## config.mk

```make
export PLATFORM = asap7
export DESIGN_NAME = load_store_unit
export DESIGN_NICKNAME = d
export VERILOG_FILES = /design/src/rtl/load_store_unit.sv
export SDC_FILE = /design/constraint.sdc
export NUM_CORES = 1
export LEC_CHECK = 0
export BUFFER_PORTS_ARGS = -buffer_cell BUFx2_ASAP7_75t_R
export CORE_UTILIZATION = 48
export CORNER = BC
export CTS_BUF_LIST = BUFx2_ASAP7_75t_R
export CTS_CLUSTER_DIAMETER = 5
export CTS_CLUSTER_SIZE = 14
export DETAILED_ROUTE_END_ITERATION = 7
export PLACE_DENSITY_LB_ADDON = 0.1
export SLEW_MARGIN = 20
export SYNTH_ARGS = -nofsm -noshare
export SYNTH_HDL_FRONTEND = slang
export SYNTH_SLANG_ARGS = --single-unit
```

## constraint.sdc

```tcl
# times in ps, capacitances in fF
create_clock -name clk -period 260 [get_ports clk]
set_input_delay 65 -clock clk [delete_from_list [all_inputs] [get_ports clk]]
set_output_delay 65 -clock clk [all_outputs]
set_load 0.5 [all_outputs]
```

## src/rtl/load_store_unit.sv

```systemverilog
// load_store_unit: single-outstanding load/store bridge between the execute
// stage and a word-addressed data memory with byte-lane masks.
// A request is captured in IDLE, the memory strobe is held for
// WAIT_CYCLES+1 cycles in ACCESS, and the response waits in RESP until the
// core accepts it.
// Build option: define LSU_MISALIGN_TRAP_EN to report misaligned half/word
// accesses as errors (no strobe). Without it, such accesses are forced
// aligned and executed normally.
module load_store_unit #(
  parameter int unsigned WAIT_CYCLES = 0,
  parameter logic [31:0] RESET_RDATA = 32'h0000_0000
) (
  input  logic        clk,
  input  logic        rst,
  input  logic        req_valid,
  output logic        req_ready,
  input  logic        req_we,
  input  logic [2:0]  req_funct3,
  input  logic [31:0] req_addr,
  input  logic [31:0] req_wdata,
  output logic        rsp_valid,
  input  logic        rsp_ready,
  output logic [31:0] rsp_rdata,
  output logic        rsp_err,
  output logic        mem_read,
  output logic        mem_write,
  output logic [29:0] mem_address,
  output logic [3:0]  mem_mask,
  output logic [31:0] mem_wdata,
  input  logic [31:0] mem_rdata
);

  localparam logic [1:0] ST_IDLE   = 2'b00;
  localparam logic [1:0] ST_ACCESS = 2'b01;
  localparam logic [1:0] ST_RESP   = 2'b10;

  // Last value of the ACCESS cycle counter before moving to RESP.
  localparam logic [3:0] WAIT_LAST = 4'(WAIT_CYCLES);

  logic [1:0]  state_reg, state_next;
  logic        we_reg;
  logic [2:0]  funct3_reg;
  logic [31:0] addr_reg;
  logic [3:0]  mask_reg;
  logic [31:0] wdata_reg;
  logic [3:0]  wait_cnt_reg;
  logic [31:0] rdata_reg;
  logic        err_reg;

  logic        f3_legal;
  logic        is_half;
  logic        is_word;
  logic        skip_access;
  logic [31:0] eff_addr;
  logic [3:0]  req_mask;
  logic [31:0] req_lanes;
  logic        accept;
  logic        access_last;

  logic [7:0]  lane_byte [4];
  logic [7:0]  load_byte;
  logic [15:0] load_half;
  logic [31:0] load_ext;

`ifdef LSU_MISALIGN_TRAP_EN
  logic        misaligned;
`endif

  // Decode the incoming request: legality, effective address, lane mask and
  // lane-replicated store data.
  always_comb begin
    f3_legal = (req_funct3 == 3'b000) || (req_funct3 == 3'b001) ||
               (req_funct3 == 3'b010) || (req_funct3 == 3'b100) ||
               (req_funct3 == 3'b101);
    is_half  = (req_funct3[1:0] == 2'b01);
    is_word  = (req_funct3[1:0] == 2'b10);
    eff_addr = req_addr;
`ifdef LSU_MISALIGN_TRAP_EN
    misaligned  = (is_half && req_addr[0]) || (is_word && (req_addr[1:0] != 2'b00));
    skip_access = !f3_legal || misaligned;
`else
    // Misaligned halves/words silently drop the offending low address bits.
    skip_access = !f3_legal;
    if (is_half) begin
      eff_addr[0] = 1'b0;
    end else if (is_word) begin
      eff_addr[1:0] = 2'b00;
    end
`endif
    case (req_funct3[1:0])
      2'b00:   req_mask = 4'b0001 << eff_addr[1:0];
      2'b01:   req_mask = eff_addr[1] ? 4'b1100 : 4'b0011;
      2'b10:   req_mask = 4'b1111;
      default: req_mask = 4'b0000;
    endcase
    case (req_funct3[1:0])
      2'b00:   req_lanes = {4{req_wdata[7:0]}};
      2'b01:   req_lanes = {2{req_wdata[15:0]}};
      default: req_lanes = req_wdata;
    endcase
  end

  assign accept      = (state_reg == ST_IDLE) && req_valid;
  assign access_last = (state_reg == ST_ACCESS) && (wait_cnt_reg == WAIT_LAST);

  // Split the memory word into byte lanes for load extraction.
  genvar gi;
  generate
    for (gi = 0; gi < 4; gi++) begin : g_lane
      assign lane_byte[gi] = mem_rdata[8*gi +: 8];
    end
  endgenerate

  // Select the addressed byte/half and sign- or zero-extend it.
  always_comb begin
    load_byte = lane_byte[addr_reg[1:0]];
    load_half = addr_reg[1] ? mem_rdata[31:16] : mem_rdata[15:0];
    case (funct3_reg)
      3'b000:  load_ext = {{24{load_byte[7]}}, load_byte};
      3'b100:  load_ext = {24'h000000, load_byte};
      3'b001:  load_ext = {{16{load_half[15]}}, load_half};
      3'b101:  load_ext = {16'h0000, load_half};
      default: load_ext = mem_rdata;
    endcase
  end

  // Next-state logic for IDLE -> ACCESS -> RESP -> IDLE.
  always_comb begin
    state_next = state_reg;
    case (state_reg)
      ST_IDLE: begin
        if (req_valid) begin
          state_next = skip_access ? ST_RESP : ST_ACCESS;
        end
      end
      ST_ACCESS: begin
        if (access_last) begin
          state_next = ST_RESP;
        end
      end
      ST_RESP: begin
        if (rsp_ready) begin
          state_next = ST_IDLE;
        end
      end
      default: state_next = ST_IDLE;
    endcase
  end

  // State register; async reset drops the strobes immediately.
  always_ff @(posedge clk or negedge rst) begin
    if (!rst) begin
      state_reg <= ST_IDLE;
    end else begin
      state_reg <= state_next;
    end
  end

  // Capture the request fields; they stay stable through ACCESS and RESP.
  always_ff @(posedge clk or negedge rst) begin
    if (!rst) begin
      we_reg     <= 1'b0;
      funct3_reg <= 3'b000;
      addr_reg   <= 32'h0000_0000;
      mask_reg   <= 4'b0000;
      wdata_reg  <= 32'h0000_0000;
    end else if (accept) begin
      we_reg     <= req_we;
      funct3_reg <= req_funct3;
      addr_reg   <= eff_addr;
      mask_reg   <= skip_access ? 4'b0000 : req_mask;
      wdata_reg  <= skip_access ? 32'h0000_0000 : req_lanes;
    end
  end

  // Count ACCESS cycles; zero whenever outside ACCESS so each entry starts fresh.
  always_ff @(posedge clk or negedge rst) begin
    if (!rst) begin
      wait_cnt_reg <= 4'd0;
    end else if ((state_reg == ST_ACCESS) && !access_last) begin
      wait_cnt_reg <= wait_cnt_reg + 4'd1;
    end else begin
      wait_cnt_reg <= 4'd0;
    end
  end

  // Response data/error: loaded on entry to RESP, returned to idle value on handshake.
  always_ff @(posedge clk or negedge rst) begin
    if (!rst) begin
      rdata_reg <= RESET_RDATA;
      err_reg   <= 1'b0;
    end else if (accept && skip_access) begin
      rdata_reg <= 32'h0000_0000;
      err_reg   <= 1'b1;
    end else if (access_last) begin
      rdata_reg <= we_reg ? 32'h0000_0000 : load_ext;
      err_reg   <= 1'b0;
    end else if ((state_reg == ST_RESP) && rsp_ready) begin
      rdata_reg <= RESET_RDATA;
      err_reg   <= 1'b0;
    end
  end

  assign req_ready   = (state_reg == ST_IDLE);
  assign rsp_valid   = (state_reg == ST_RESP);
  assign rsp_rdata   = rdata_reg;
  assign rsp_err     = err_reg;
  assign mem_read    = (state_reg == ST_ACCESS) && !we_reg;
  assign mem_write   = (state_reg == ST_ACCESS) && we_reg;
  assign mem_address = addr_reg[31:2];
  assign mem_mask    = mask_reg;
  assign mem_wdata   = wdata_reg;

endmodule

```

## asap7_excerpts/config.mk

```make
# From asap7/config.mk (excerpt)
# A value set with ?= is a default, which the design's own settings replace.
export DONT_USE_CELLS          = *x1p*_ASAP7* *xp*_ASAP7*
export DONT_USE_CELLS          += SDF* ICG*
export MIN_ROUTING_LAYER       ?= M2
export MIN_CLK_ROUTING_LAYER   ?= M4
export MAX_ROUTING_LAYER       ?= M7
```

## asap7_excerpts/tech.lef

```lef
# From asap7/lef/asap7_tech_1x_201209.lef (excerpt)
LAYER M1
  TYPE ROUTING ;
  DIRECTION VERTICAL ;
  PITCH 0.036 ;
  WIDTH 0.018 ;
END M1
LAYER M2
  TYPE ROUTING ;
  DIRECTION HORIZONTAL ;
  WIDTH 0.018 ;
  PITCH 0.045 0.036 ;
END M2
LAYER M3
  TYPE ROUTING ;
  DIRECTION VERTICAL ;
  PITCH 0.036 ;
  WIDTH 0.018 ;
END M3
LAYER M4
  TYPE ROUTING ;
  DIRECTION HORIZONTAL ;
  PITCH 0.048 ;
  WIDTH 0.024 ;
END M4
LAYER M5
  TYPE ROUTING ;
  DIRECTION VERTICAL ;
  PITCH 0.048 ;
  WIDTH 0.024 ;
END M5
LAYER M6
  TYPE ROUTING ;
  DIRECTION HORIZONTAL ;
  PITCH 0.064 ;
  WIDTH 0.032 ;
END M6
LAYER M7
  TYPE ROUTING ;
  DIRECTION VERTICAL ;
  PITCH 0.064 ;
  WIDTH 0.032 ;
  TYPE ROUTING ;
  DIRECTION VERTICAL ;
END M7
# From asap7/lef/asap7sc7p5t_28_R_1x_220121a.lef (excerpt)
SITE asap7sc7p5t
  CLASS CORE ;
  SIZE 0.054 BY 0.270 ;
END asap7sc7p5t
```

## asap7_excerpts/setRC.tcl

```tcl
# From asap7/setRC.tcl (excerpt)
# kohm/um and fF/um, for estimates until the routed wires are extracted.
set_layer_rc -layer M2 -resistance 4.62311E-02 -capacitance 1.84542E-01
set_layer_rc -layer M3 -resistance 3.63251E-02 -capacitance 1.53955E-01
set_layer_rc -layer M4 -resistance 2.03083E-02 -capacitance 1.89434E-01
set_layer_rc -layer M5 -resistance 1.93005E-02 -capacitance 1.71593E-01
set_layer_rc -layer M6 -resistance 1.18619E-02 -capacitance 1.76146E-01
set_layer_rc -layer M7 -resistance 1.25311E-02 -capacitance 1.47030E-01
set_wire_rc -signal -resistance 3.23151E-02 -capacitance 1.73323E-01
set_wire_rc -clock -resistance 5.13971E-02 -capacitance 1.44549E-01
```

## asap7_excerpts/cells.lib

```liberty
/* Parts of the Liberty data used for synthesis and timing (excerpt, values as in the source). It
   holds, for a selection of cell families, the type with the most total area after synthesis (run
   1). Some cells of the worst setup path after layout (run 1) are included. Delay tables are given
   for some arcs of that path, cut to the rows and columns near its slews and loads. The other
   tables are samples, cut to their first index points. Units and nominal conditions, the same in
   each file, are given once. Everything else is left out. */
/* asap7/lib/NLDM/asap7sc7p5t_AO_RVT_FF_nldm_211120.lib.gz */
library (asap7sc7p5t_AO_RVT_FF_nldm_211120) {
  delay_model : table_lookup;
  capacitive_load_unit (1,ff);
  leakage_power_unit : "1pW";
  time_unit : "1ps";
  voltage_unit : "1V";
  nom_temperature : 0;
  nom_voltage : 0.77;
  operating_conditions (PVT_0P77V_0C) {
    process : 1;
    temperature : 0;
    voltage : 0.77;
  }
  cell (AO21x1_ASAP7_75t_R) {
    area : 0.08748;
    leakage_power () {
      value : 82.0151;
    }
    pin (Y) {
      direction : output;
      function : "(A1 * A2) + (B)";
      max_capacitance : 46.08;
    }
    pin (A1) {
      direction : input;
      capacitance : 0.620008;
    }
    pin (A2) {
      direction : input;
      capacitance : 0.634173;
    }
    pin (B) {
      direction : input;
      capacitance : 0.634463;
    }
  }
}
/* asap7/lib/NLDM/asap7sc7p5t_INVBUF_RVT_FF_nldm_220122.lib.gz */
library (asap7sc7p5t_INVBUF_RVT_FF_nldm_211120) {
  lu_table_template (delay_template_7x7_x1) {
    variable_1 : input_net_transition;
    variable_2 : total_output_net_capacitance;
  }
  cell (BUFx2_ASAP7_75t_R) {
    area : 0.0729;
    pin (Y) {
      direction : output;
      function : "A";
      max_capacitance : 92.16;
      timing () {
        related_pin : "A";
        timing_sense : positive_unate;
        timing_type : combinational;
        cell_rise (delay_template_7x7_x1) {
          index_1 ("40, 80");
          index_2 ("1.44, 2.88, 5.76");
          values ( \
            "20.8177, 23.184, 27.2907", \
            "25.6039, 28.1015, 32.3042" \
          );
        }
      }
    }
    pin (A) {
      direction : input;
      capacitance : 0.577042;
    }
  }
  cell (INVx1_ASAP7_75t_R) {
    area : 0.04374;
    leakage_power () {
      value : 32.6162;
    }
    pin (Y) {
      direction : output;
      function : "!A";
      max_capacitance : 46.08;
    }
    pin (A) {
      direction : input;
      capacitance : 0.683716;
    }
  }
  cell (INVx4_ASAP7_75t_R) {
    area : 0.08748;
    pin (Y) {
      direction : output;
      function : "!A";
      max_capacitance : 184.32;
      timing () {
        related_pin : "A";
        timing_sense : negative_unate;
        timing_type : combinational;
        cell_rise (delay_template_7x7_x1) {
          index_1 ("20, 40, 80");
          index_2 ("2.88, 5.76");
          values ( \
            "8.36715, 11.3592", \
            "11.0882, 15.041", \
            "14.8616, 20.26" \
          );
        }
      }
    }
    pin (A) {
      direction : input;
      capacitance : 2.5933;
    }
  }
}
/* asap7/lib/NLDM/asap7sc7p5t_SIMPLE_RVT_FF_nldm_211120.lib.gz */
library (asap7sc7p5t_SIMPLE_RVT_FF_nldm_250407) {
  lu_table_template (delay_template_7x7) {
    variable_1 : input_net_transition;
    variable_2 : total_output_net_capacitance;
  }
  cell (AND2x2_ASAP7_75t_R) {
    area : 0.08748;
    cell_leakage_power : 91.3895;
    leakage_power () {
      value : 91.3895;
    }
    pin (Y) {
      direction : output;
      function : "(A * B)";
      max_capacitance : 92.16;
    }
    pin (A) {
      direction : input;
      capacitance : 0.565527;
    }
    pin (B) {
      direction : input;
      capacitance : 0.577011;
    }
  }
  cell (AND3x1_ASAP7_75t_R) {
    area : 0.08748;
    pin (Y) {
      direction : output;
      function : "(A * B * C)";
      max_capacitance : 46.08;
      timing () {
        related_pin : "C";
        timing_sense : positive_unate;
        timing_type : combinational;
        cell_rise (delay_template_7x7) {
          index_1 ("5, 10, 20, 40");
          index_2 ("5.76, 11.52");
          values ( \
            "32.1907, 47.435", \
            "32.8505, 48.1122", \
            "34.0846, 49.3432", \
            "36.0842, 51.4143" \
          );
        }
      }
    }
    pin (A) {
      direction : input;
      capacitance : 0.653322;
    }
    pin (B) {
      direction : input;
      capacitance : 0.612447;
    }
    pin (C) {
      direction : input;
      capacitance : 0.645417;
    }
  }
}
/* asap7/lib/NLDM/asap7sc7p5t_SEQ_RVT_FF_nldm_220123.lib */
library (asap7sc7p5t_SEQ_RVT_FF_nldm_220123) {
  lu_table_template (delay_template_7x7) {
    variable_1 : input_net_transition;
    variable_2 : total_output_net_capacitance;
  }
  power_lut_template (passive_power_template_7x1) {
    variable_1 : input_transition_time;
  }
  cell (DFFASRHQNx1_ASAP7_75t_R) {
    area : 0.37908;
    leakage_power () {
      value : 190.671;
    }
    pin (QN) {
      direction : output;
      function : "IQN";
      max_capacitance : 46.08;
      timing () {
        related_pin : "CLK";
        timing_sense : non_unate;
        timing_type : rising_edge;
        cell_fall (delay_template_7x7) {
          index_1 ("20, 40");
          index_2 ("2.88, 5.76, 11.52, 23.04");
          values ( \
            "51.0991, 60.73, 76.2625, 103.966", \
            "55.2367, 64.8754, 80.4174, 108.155" \
          );
        }
      }
    }
    pin (CLK) {
      direction : input;
      capacitance : 0.503152;
      internal_power () {
        when : "(!D * !RESETN * !SETN * !QN)";
        rise_power (passive_power_template_7x1) {
          index_1 ("5, 10");
          values ( \
            "0.3345, 0.32966" \
          );
        }
      }
    }
    pin (D) {
      direction : input;
      capacitance : 0.623429;
    }
    pin (RESETN) {
      direction : input;
      capacitance : 0.802909;
    }
    pin (SETN) {
      direction : input;
      capacitance : 1.16446;
    }
    ff (IQN,IQNN) {
      clear : "!SETN";
      clocked_on : "CLK";
      next_state : "!D";
      preset : "!RESETN";
    }
  }
}
```

Yosys cells after proc, flatten, opt, wreduce, memory -nomap -nowiden
Index checks and enable logic that the tools add are counted.
- flip-flop bits (word level): 111
- RAM bits: 0
- memory bits (read-only): 0
- latch bits: 0
- memories: 0
- bitwise logic cells: 1
- order comparisons: 1
- reductions and logical operators: 21
- shift-type cells: 1
- multiplexer cells: 26
- eq/ne operators: 14
- multipliers: 0
- div/mod/pow operators: 0
- add/subtract/negate cells: 1
- operator list (kind ; count):
    $mux W32 ; 5
    $pmux W32 S4 ; 1
    $pmux W32 S2 ; 1
    $bmux W8 S2 ; 1
    $mux W16 ; 1
    $mux W8 ; 2
    $eq A3 B3 Y1 const B ; 4
    $mux W4 ; 3
    $pmux W4 S3 ; 1
    $mux W2 ; 5
    $logic_and A1 B1 Y1 ; 7
    $eq A3 B1 Y1 const B ; 2
    $logic_not A3 Y1 ; 2
    $pmux W2 S3 ; 1
    $mux W1 ; 5
    $add A4 B1 Y4 const B ; 1
    $eq A2 B1 Y1 const B ; 2
    $eq A2 B2 Y1 const B ; 2
    $logic_not A2 Y1 ; 2
    $logic_not A4 Y1 ; 1
    $logic_or A1 B1 Y1 ; 4
    $ne A2 B2 Y1 const B ; 2
    $shl A1 B2 Y4 const A ; 1
    $eq A3 B2 Y1 const B ; 1
    other kinds (6) ; 8

Longest topological paths before layout
Gate-level depths: netlist (run 1).
- word-level depth: 8
- depth in mapped cells: 7

Worst setup path after synthesis (run 1)
Ideal clock, no wire load.
- path kind: reg-to-reg
- from: register state_reg[0]
- to: register rdata_reg[21] (netlist: rsp_rdata[21])
- path buffers: 2
- required time: 245.2 ps
- setup slack: 63.7 ps
- arrival: 181.5 ps
- cell stages (with the launch flop): 8
- library setup time: 14.8 ps
- path through: DFFASRHQNx1 > INVx4 > AND3x1 > BUFx6f > AND2x4 > AND4x2 > BUFx6f > AO221x2
- cells in the longest elaborated chain, start to end: 4
- RTL lines (element ; RTL line ; source):
    start, declared ; 40 ; logic [1:0] state_reg, state_next;
    start signal, assigned ; 155 ; state_reg <= state_next;
    $eq A2 B1 Y1 / $logic_not A2 Y1 (equally long branches) ; 104, 103 ;
    $logic_and A1 B1 Y1, on equally long branches ; 104, 103 ;
    $mux W32 / $logic_and A1 B1 Y1 (equally long branches) ; 195, 192 ;
    $mux W32 / $reduce_bool A3 Y1 (equally long branches) ; -- ;
    end signal, assigned ; 196 ; rdata_reg <= we_reg ? 32'h0000_0000 : load_ext;
    end, declared ; 47 ; logic [31:0] rdata_reg;
Parallel ways exist; a longest one is shown, timed or not.
A chain may end at the register's enable or synchronous reset.

Final worst setup path (run 1)
- from: register state_reg[0]
- to: output port mem_read
- cells in the longest elaborated chain, start to end: 2
- RTL lines (element ; RTL line ; source):
    $eq A2 B1 Y1 ; 208 ; assign mem_read = (state_reg == ST_ACCESS) && !we_reg;
    $logic_and A1 B1 Y1 ; 208 ;
    end, declared ; 25 ; output logic mem_read,
Every way passes these cells.

The excerpt's cells in the synthesized netlist (run 1)
- instances and area (library cell ; count ; area of all instances (sq um)):
    DFFASRHQNx1 ; 111 ; 42.078
    AO21x1 ; 99 ; 8.661
    AND2x2 ; 63 ; 5.511
    INVx1 ; 114 ; 4.986
    BUFx2 ; 61 ; 4.447
    AND3x1 ; 13 ; 1.137
    INVx4 ; 1 ; 0.087
    types not in the excerpt (24) ; 143 ; 16.942
    all cells ; 605 ; 83.850

Cell delays on the worst setup path of the routed design (run 1)
Extracted parasitics: loads include the wires, and delays are computed at the effective capacitance, not at the whole load.
- path kind: reg-to-output
- launch clock arrival: 50.9 ps
- arc by arc (library cell ; pins ; edge in and out ; wire delay to the input (ps) ; input slew (ps) ; fanout ; load capacitance (fF) ; arc delay (ps) ; output arrival (ps)):
    DFFASRHQNx1 ; CLK->QN ; rise->fall ; 0.0 ; 35.0 ; 6 ; 6.78 ; 66.3 ; 117.2
    INVx4 ; A->Y ; fall->rise ; 0.7 ; 47.1 ; 5 ; 3.52 ; 12.6 ; 130.5
    AND3x1 ; C->Y ; rise->rise ; 0.4 ; 15.7 ; 9 ; 6.26 ; 34.3 ; 165.1
    BUFx2 ; A->Y ; rise->rise ; 1.3 ; 43.3 ; 1 ; 0.76 ; 20.1 ; 186.5
- arrival: 186.6 ps
- required time: 195.0 ps
- setup slack: 8.4 ps

==> reports/qor.yml, run 1 <==
grt:
  grt_pass1_vias: 6058
  globalRouteTotalUtil_pct: 10.2
  grt_pass1_wl_um: 3020
  grt_max_degree: 60
  overflow: 0
floorplanning:
  start_util_pct: 49.1
  die_width_um: 15.2
  core_um2: 171
  dieArea_um2: 232
  dieHeight_um: 15.2
  rows: 48
  ios: 207
outcome:
  status: "completed"
timing:
  rsz0062_at_grt: "no"
  finalSetupViolCount: 0
  fin_crit_sh_pct: 96.8
  hold_viol_final: 0
  drv_slew: 0
  period_needed_ps: 252
  whs_ps: 18.0
  finalSetupTns_ps: 0
  tightest_slew_ps: 125
  slew_headroom_pct: 61.1
  fin_skew_ps: 6.27
  max_freq_ghz: 3.97
synthesis:
  synth_top_area_cell: "DFFASRHQNx1"
  synth_xor_area_share_pct: 0.383
  ys_ff_latch: 111
  netlist_instances: 605
  yosysWarnings: 1
  synth_cell_types: 31
  syn-cell-area_um2: 83.9
  synthSimpleGateAreaFrac_pct: 11.8
  ys_seq_area_share_pct: 50.2
  yosysTopAreaCellShare_pct: 50.2
  synth_comb_area_leader: "compound AO/OA/AOI/OAI gates"
  synth_area_leaders: "DFFASRHQNx1 (50%), AO21x1 (10%), AND2x2 (6.6%)"
  synth_compound_area_share_pct: 25.5
  avgSynthCellArea_um2: 0.139
  synth-adder-area-share_pct: 0
clock_tree:
  cts_buffer_depth: 2
  cts_resized: 0
  cts_sinks: 111
  root_buffer: "BUFx2"
  cts_setup_buffers: 0
  h-tree-depth: 3
  cts-buffers-inserted: 9
  cts_hold_buffers: 0
  insertion_delay_ps: 54
  clk_pin_slew_ps: 37
  cts_tree: "done"
detailed_routing:
  vias: 6563
  drtAntennaViolNets: 0
  first_iter_violations: 183
  post-route-drc-count: 0
  routed_wl_um: 1950
  post_drt_wl_per_cell_um: 2.00
  via_per_inst: 6.72
  first_pass_iters: 5
hold_path:
  hold_class: "in -> async"
flow_run:
  drv_cap: 0
setup_path:
  worst_ep_arrival_time_ps: 187
  startpoint_type: "flop"
  setup.worst_path.end_class: "primary output"
  crit_type: "reg -> out"
  r2r_setup_slack_ps: 30
  path_max_fanout: 9
  crit_required_ps: 195
power_and_ir_drop:
  power.leakage_nw: 47.3
  peakVddDrop_mv: 5.05
  p_per_area_nw_per_um2: 23200
finish:
  area_delta_synth_final_pct: 23.6
  num-nets-final: 982
  final_cells: 977
  n_antenna_cell: 0
  drive_above_1_share_pct: 41.7
  fin_util_pct: 60.7
placement:
  dp.cells: 963
  io_buffer_count: 206
  gp_congestion: 0.573
  dp_hpwl_um: 1490
synthesized netlist by cell type, drive strengths merged:
| cell | count |
|---|---|
| XOR2 | 2 |
| BUF | 66 |
| OA21 | 19 |
| OR3 | 4 |
| AO21 | 99 |
| AND2 | 65 |
| AO32 | 19 |
| AND3 | 13 |
| OA211 | 15 |
| NAND2 | 4 |
| TIEHI | 1 |
| OR2 | 18 |
| NOR2 | 4 |
| AOI211 | 1 |
| INV | 115 |
| AO221 | 17 |
| OAI21 | 2 |
| AND4 | 2 |
| DFFASRHQN | 111 |
| AO22 | 25 |
| AO222 | 2 |
| AOI21 | 1 |
path summary, 6_finish.rpt:
path,startpoint,to,cells after the start
setup / recovery,state_reg[0],mem_read,3
hold / removal,rst,rsp_rdata[22],2
setup reg to reg,state_reg[0],rsp_rdata[21],5
hold reg to reg,rsp_rdata[3],rsp_rdata[3],2
max in group asynchronous,rst,mem_wdata[15],2
min in group clk,req_funct3[2],funct3_reg[2],2
critical path: stages, from the launching register on:
cell	delay (ps)
DFFASRHQNx1	66
INVx4	13
AND3x1	34
BUFx2	20
through the flow:
stage | worst slack [ps] | area (µm²) | total power [mW]
3_3_place_gp | 37.2 | 103 | 2.14
6_report | 8.42 | 104 | 2.40
4_1_cts | 7.31 | 104 | 2.41
2_1_floorplan | 63.7 | 88.7 | 1.84
5_1_grt | 0.596 | 104 | 2.50
3_5_place_dp | 35.0 | 103 | 2.15
cell usage in the layout, fill, tap and decap left out, types with 2 or more instances in the layout:
| cell type | netlist | final |
|---|---|---|
| OA21x2 | 19 | 19 |
| INVx3 | 0 | 2 |
| BUFx3 | 1 | 10 |
| INVx1 | 114 | 114 |
| AND2x2 | 63 | 63 |
| NOR2x1 | 3 | 3 |
| AO222x2 | 2 | 2 |
| BUFx2 | 61 | 215 |
| OAI21x1 | 2 | 2 |
| XOR2x2 | 2 | 2 |
| NAND2x1 | 3 | 3 |
| BUFx6f | 3 | 2 |
| TIEHIx1 | 1 | 111 |
| OA211x2 | 15 | 15 |
| AO21x1 | 99 | 99 |
| INVx5 | 0 | 2 |
| OR3x1 | 4 | 4 |
| OR2x2 | 18 | 18 |
| AO32x1 | 19 | 19 |
| AO221x1 | 7 | 7 |
| AO22x1 | 25 | 25 |
| AO221x2 | 10 | 10 |
| AND3x1 | 13 | 13 |
| DFFASRHQNx1 | 111 | 111 |
| AND2x4 | 2 | 2 |
where the power goes:
group / leakage, nW / switching [mW] / total (mW) / internal [mW]
Combinational: 34.5 / 0.530 / 1.14 / 0.606
Clock: 0.685 / 0.212 / 0.273 / 0.0606
Sequential: 12.1 / 0.0932 / 0.996 / 0.903
Total: 47.3 / 0.835 / 2.40 / 1.57
final cells by class:
class	instances	area (µm²)
fillers	934	67.1
clock inverters	5	0.408
clock buffers	9	0.656
flip-flops and latches	111	42.1
inverters	115	5.07
well taps	96	2.80
repair buffers	218	16.2
multi-input cells	312	31.6
tie cells	111	4.86
layer usage:
metal  vias up  GRT usage, %  routed length (µm)
M1        2409             -                   -
M4         122          4.21                 236
M3         513          19.4                 903
M2        3519          23.3                 704
M6           0             0                   0
M7           -             0                   0
M5           0          3.49                 110
cells by family (layout without fill, tap and decap cells):
group / Yosys count / count (layout)
flip-flops: 111 / 111
buffers and inverters: 181 / 347
other: 1 / 111
AO/OA/AOI/OAI: 200 / 200
XOR/XNOR: 2 / 2
AND/OR/NAND/NOR: 110 / 110
No activity file was read; power rests on OpenSTA's default activity.
==> run 2, diff against run 1 <==
Settings changed: CORE_MARGIN from default to 1.5.
==> run 2 against run 1 <==
Compared with the run above:
- sequential cell count is the same
- cell area is 0.13% higher
- via count about the same
- highest routed layer unchanged
- worst hold slack improved by 1.2 ps
- cell count grew 0.10%
- maximum frequency down 0.13%
- non-clock buffer count is 1 lower
- power grew 0.17%
- sequential share of layout area down 0.051 points
- first-iteration DRC count increased by 15%
==> reports/qor.yml, run 2 (synthesis gave the netlist of run 1 again) <==
setup_path:
  crit_type: "reg -> reg"
  path_cells: "AND4x1 -> AO22x1 -> AOI21x1 -> AO221x2"
  setup.worst_path.end_class: "flop"
  cp_slowest_stage_delay_ps: 62
  startpoint_type: "flop"
  worst_ep_arrival_time_ps: 290
  cp_slowest_cell: "AOI21x1"
  crit_required_ps: 298
  path_max_fanout: 32
timing:
  period_needed_ps: 252
  finalSetupViolCount: 0
  hold_viol_final: 0
  tightest_slew_ps: 138
  drv_slew: 0
  finalSetupTns_ps: 0
  rsz0062_at_grt: "no"
  fin_skew_ps: 5.84
  max_freq_ghz: 3.97
  fin_crit_sh_pct: 96.9
  slew_headroom_pct: 56.9
clock_tree:
  cts_sinks: 111
  clk_pin_slew_ps: 39
  cts-buffers-inserted: 9
  cts_tree: "done"
  root_buffer: "BUFx2"
  cts_buffer_depth: 2
  cts_hold_buffers: 0
  h-tree-depth: 3
  insertion_delay_ps: 53
grt:
  grt_pass1_wl_um: 3160
  overflow: 0
  grt_max_degree: 55
  globalRouteTotalUtil_pct: 9.32
  grt_pass1_vias: 6048
power_and_ir_drop:
  power.total_mw: 2.41
  power.leakage_nw: 47.4
  p_per_area_nw_per_um2: 23200
  peakVddDrop_mv: 5.23
detailed_routing:
  via_per_inst: 6.71
  routed_wl_um: 2080
  post_drt_wl_per_cell_um: 2.13
  drtAntennaViolNets: 0
  post-route-drc-count: 0
  vias: 6566
  first_iter_violations: 211
  first_pass_iters: 4
floorplanning:
  dieArea_um2: 263
  core_um2: 171
  ios: 207
  dieHeight_um: 16.2
  start_util_pct: 49.1
  die_width_um: 16.2
  rows: 48
placement:
  gp_congestion: 0.562
  dp_hpwl_um: 1620
  io_buffer_count: 206
  dp.cells: 961
  post_dp_cell_area_um2: 102
finish:
  final_area_um2: 104
  num-nets-final: 981
  final_cell_mix: "BUFx2 (216), INVx1 (114), DFFASRHQNx1 (111), TIEHIx1 (111), AO21x1 (99)"
  final_common_cell: "BUFx2"
  final_cells: 978
  area_delta_synth_final_pct: 23.7
  drive_above_1_share_pct: 41.7
  n_antenna_cell: 0
outcome:
  status: "completed"
hold_path:
  hold_class: "in -> async"
flow_run:
  drv_cap: 0
==> run 2: report_power, final <==
part / switching (mW) / total (mW) / internal, mW
Sequential: 0.0933 / 0.996 / 0.902
Combinational: 0.532 / 1.14 / 0.604
Clock: 0.211 / 0.276 / 0.0649
Total: 0.837 / 2.41 / 1.57
==> run 2: metal layers <==
metal | track usage (%) | routed length (µm) | share of wire, % | up-vias
M1 | - | - | - | 2409
M2 | 20.4 | 724 | 35 | 3524
M3 | 17.7 | 968 | 47 | 508
M4 | 3.82 | 257 | 12 | 125
M5 | 4.03 | 129 | 6.2 | 0
M6 | 0 | 0 | 0 | 0
M7 | 0 | 0 | 0 | -
==> run 2: per-stage QoR <==
step	worst slack [ps]	hold WS (ps)	utilization, %
after CTS	7.23	20.0	60.7
after floorplan	63.7	45.4	-
after detailed placement	20.3	46.5	60.0
final	8.10	19.2	60.8
after global routing	1.65	15.8	60.8
after global placement	25.2	46.5	60.0
==> run 2: path summary, 6_finish.rpt <==
kind,from,endpoint,slack [ps],depth (start not counted)
hold reg to reg,rsp_rdata[12],rsp_rdata[12],47,2
max in group asynchronous,rst,mem_wdata[0],164,2
min in group clk,req_wdata[2],mem_wdata[2],25,2
hold / removal,rst,rsp_rdata[18],19,1
setup / recovery,wait_cnt_reg[0],rsp_rdata[23],8,4
setup reg to reg,wait_cnt_reg[0],rsp_rdata[23],8,4
==> run 2: what timing repair did <==
action	CTS	global route
endpoints found under the hold margin	0	0
gates resized for setup	0	0
setup endpoints to repair	0	1
setup buffers	0	1
==> run 2: area by class of cell <==
class	instances	area, µm²
fillers	1000	67.0
flip-flops and latches	111	42.1
multi-input cells	312	31.6
repair buffers	217	16.2
inverters	115	5.07
tie cells	111	4.86
well taps	96	2.80
clock buffers	10	0.729
clock inverters	6	0.437
==> run 2: critical path, delay by kind of cell (launching register included) <==
kind            cells  cell delay [ps]
flops               1               61
simple gates        1               37
compound gates      3              133
==> run 3, diff against run 2 <==
Settings changed: CORE_UTILIZATION 48 to 47.
==> run 3 against run 2 <==
Compared with the run above:
- core utilization down 1.6 points
- maximum frequency up 1.4%
- power up 1.3%
- wire length up 2.0%
- cell area up 0.58%
- first-iteration DRC count down 15%
- via count up 0.72%
- critical path type is now reg -> out
- critical endpoint is now mem_read
- largest cell class unchanged
- largest power group unchanged
- highest routed layer unchanged
==> reports/qor.yml, run 3 (synthesis gave the netlist of run 1 again) <==
detailed_routing:
  vias: 6613
  routed_wl_um: 2120
  drtAntennaViolNets: 0
  wl_m3_um: 1000
  post_drt_wl_per_cell_um: 2.16
  dr_wl_m4_um: 262
  via_per_inst: 6.73
  post-route-drc-count: 0
  first_pass_iters: 4
  first_iter_violations: 179
  drt-m2-wl_um: 703
timing:
  hold_viol_final: 0
  period_needed_ps: 248
  slew_headroom_pct: 71.6
  tightest_slew_ps: 90.9
  fin_crit_sh_pct: 95.5
  finalSetupViolCount: 0
  fin_skew_ps: 6.08
  drv_slew: 0
  finalSetupTns_ps: 0
  whs_ps: 13.5
  max_freq_ghz: 4.03
  fin_ws_ps: 11.6
  rsz0062_at_grt: "no"
hold_path:
  hold_class: "in -> async"
finish:
  area_delta_synth_final_pct: 24.4
  num-nets-final: 983
  drive_above_1_share_pct: 41.9
  n_fill_cell: 986
  fin_util_pct: 59.1
  final_cell_mix: "BUFx2 (215), INVx1 (114), DFFASRHQNx1 (111), TIEHIx1 (111), AO21x1 (99)"
  n_antenna_cell: 0
  final_common_cell: "BUFx2"
setup_path:
  r2r_setup_slack_ps: 29
  r2r-end: "mem_wdata[30]"
  reg2reg_depth: 5
  setup.worst_path.end_class: "primary output"
  critPathLaunch: "state_reg[0]"
  crit_family: "flip-flops"
  cp_slowest_cell: "DFFASRHQNx1"
  r2r-start: "state_reg[1]"
  worst_ep_arrival_time_ps: 183
  cp_slowest_stage_delay_ps: 48
  crit_type: "reg -> out"
  path_max_fanout: 9
  path_cells: "BUFx6f -> INVx4 -> AND3x1 -> BUFx2"
  path_buf_inv: 3
  cp.depth: 4
  critical_path.endpoint: "mem_read"
  startpoint_type: "flop"
  crit_required_ps: 195
floorplanning:
  dieHeight_um: 16.4
  dieArea_um2: 268
  rows: 49
  die_width_um: 16.4
  ios: 207
  start_util_pct: 47.5
  core_um2: 176
grt:
  grt_pass1_vias: 6281
  globalRouteTotalUtil_pct: 9.43
  overflow: 0
  grt_pass1_wl_um: 3200
  grt_max_degree: 59
flow_run:
  drv_cap: 0
placement:
  io_buffer_count: 206
  dp_hpwl_um: 1620
  gp_congestion: 0.601
  pre_cts_ws_ps: 36.0
clock_tree:
  root_buffer: "BUFx2"
  cts-buffers-inserted: 9
  cts_buffer_depth: 2
  cts_hold_buffers: 0
  cts_tree: "done"
  h-tree-depth: 3
  clk_pin_slew_ps: 40
  insertion_delay_ps: 54
  cts_sinks: 111
power_and_ir_drop:
  p_switching_mw: 0.861
  clockPowerShare_pct: 12.3
  p_int_mw: 1.58
  p_sw_share_pct: 35.3
  pwr-share-seq_pct: 40.8
  p_per_area_nw_per_um2: 23400
  peakVddDrop_mv: 5.09
  power.leakage_nw: 47.8
  combPwrFrac_pct: 46.9
outcome:
  status: "completed"
==> run 3: cell types whose count changed in the layout (fill, tap and decap cells not counted) <==
cell,change
BUFx2,-1
BUFx6f,+1
BUFx3,+1
INVx2,-1
CKINVDCx6p67,+1
INVx4,+1
==> run 3: worst reg2reg max path, stage delays in order (launching register included) <==
cell	delay (ps)
DFFASRHQNx1	66
AND2x4	26
NAND2x2	24
NOR2x2	45
OA211x2	52
AO21x1	17
==> run 3: worst min path at each step <==
stage	from	endpoint	slack (ps)	cells after the start
3_3_place_gp	rsp_rdata[10]	rsp_rdata[10]	46	2
3_5_place_dp	rsp_rdata[10]	rsp_rdata[10]	47	2
4_1_cts	rst	rsp_rdata[27]	14	1
6_report	rst	rsp_rdata[27]	14	1
2_1_floorplan	rsp_rdata[10]	rsp_rdata[10]	45	2
5_1_grt	rst	rsp_rdata[27]	11	1
==> run 3: through the flow <==
step                      instances  area (µm²)  total power, mW
after floorplan                 715        88.7             1.84
after global placement          965         103             2.15
after detailed placement        965         103             2.16
after CTS                       981         104             2.45
after global routing            982         104             2.54
final                           982         104             2.44
==> run 3: what timing repair did <==
item,in CTS,in global routing
setup endpoints to repair,0,1
setup buffers,0,1
resized for setup,0,0
==> run 3: per-layer routing <==
metal	up-vias	GRT usage (%)	share of wire (%)
M1	2413	-	-
M7	-	0	0
M2	3533	19.8	33
M6	0	0	0
M4	147	3.96	12
M5	0	4.19	7.1
M3	520	18.5	47
==> run 3: power groups by stage <==
stage / combinational [mW] / clock [mW] / sequential [mW]
floorplan: 0.838 / 0 / 0.998
global placement: 1.13 / 0 / 1.01
global route: 1.21 / 0.322 / 1.01
finish: 1.14 / 0.300 / 0.996
detailed placement: 1.15 / 0 / 1.02
CTS: 1.15 / 0.302 / 0.999
==> run 3: final cells by class <==
| type | instances | area [µm²] | area share, % |
|---|---|---|---|
| flip-flops and latches | 111 | 42.1 | 40.3 |
| multi-input cells | 312 | 31.6 | 30.3 |
| repair buffers | 219 | 16.4 | 15.8 |
| inverters | 115 | 5.07 | 4.86 |
| tie cells | 111 | 4.86 | 4.65 |
| well taps | 98 | 2.86 | 2.74 |
| clock inverters | 7 | 0.816 | 0.782 |
| clock buffers | 9 | 0.656 | 0.629 |
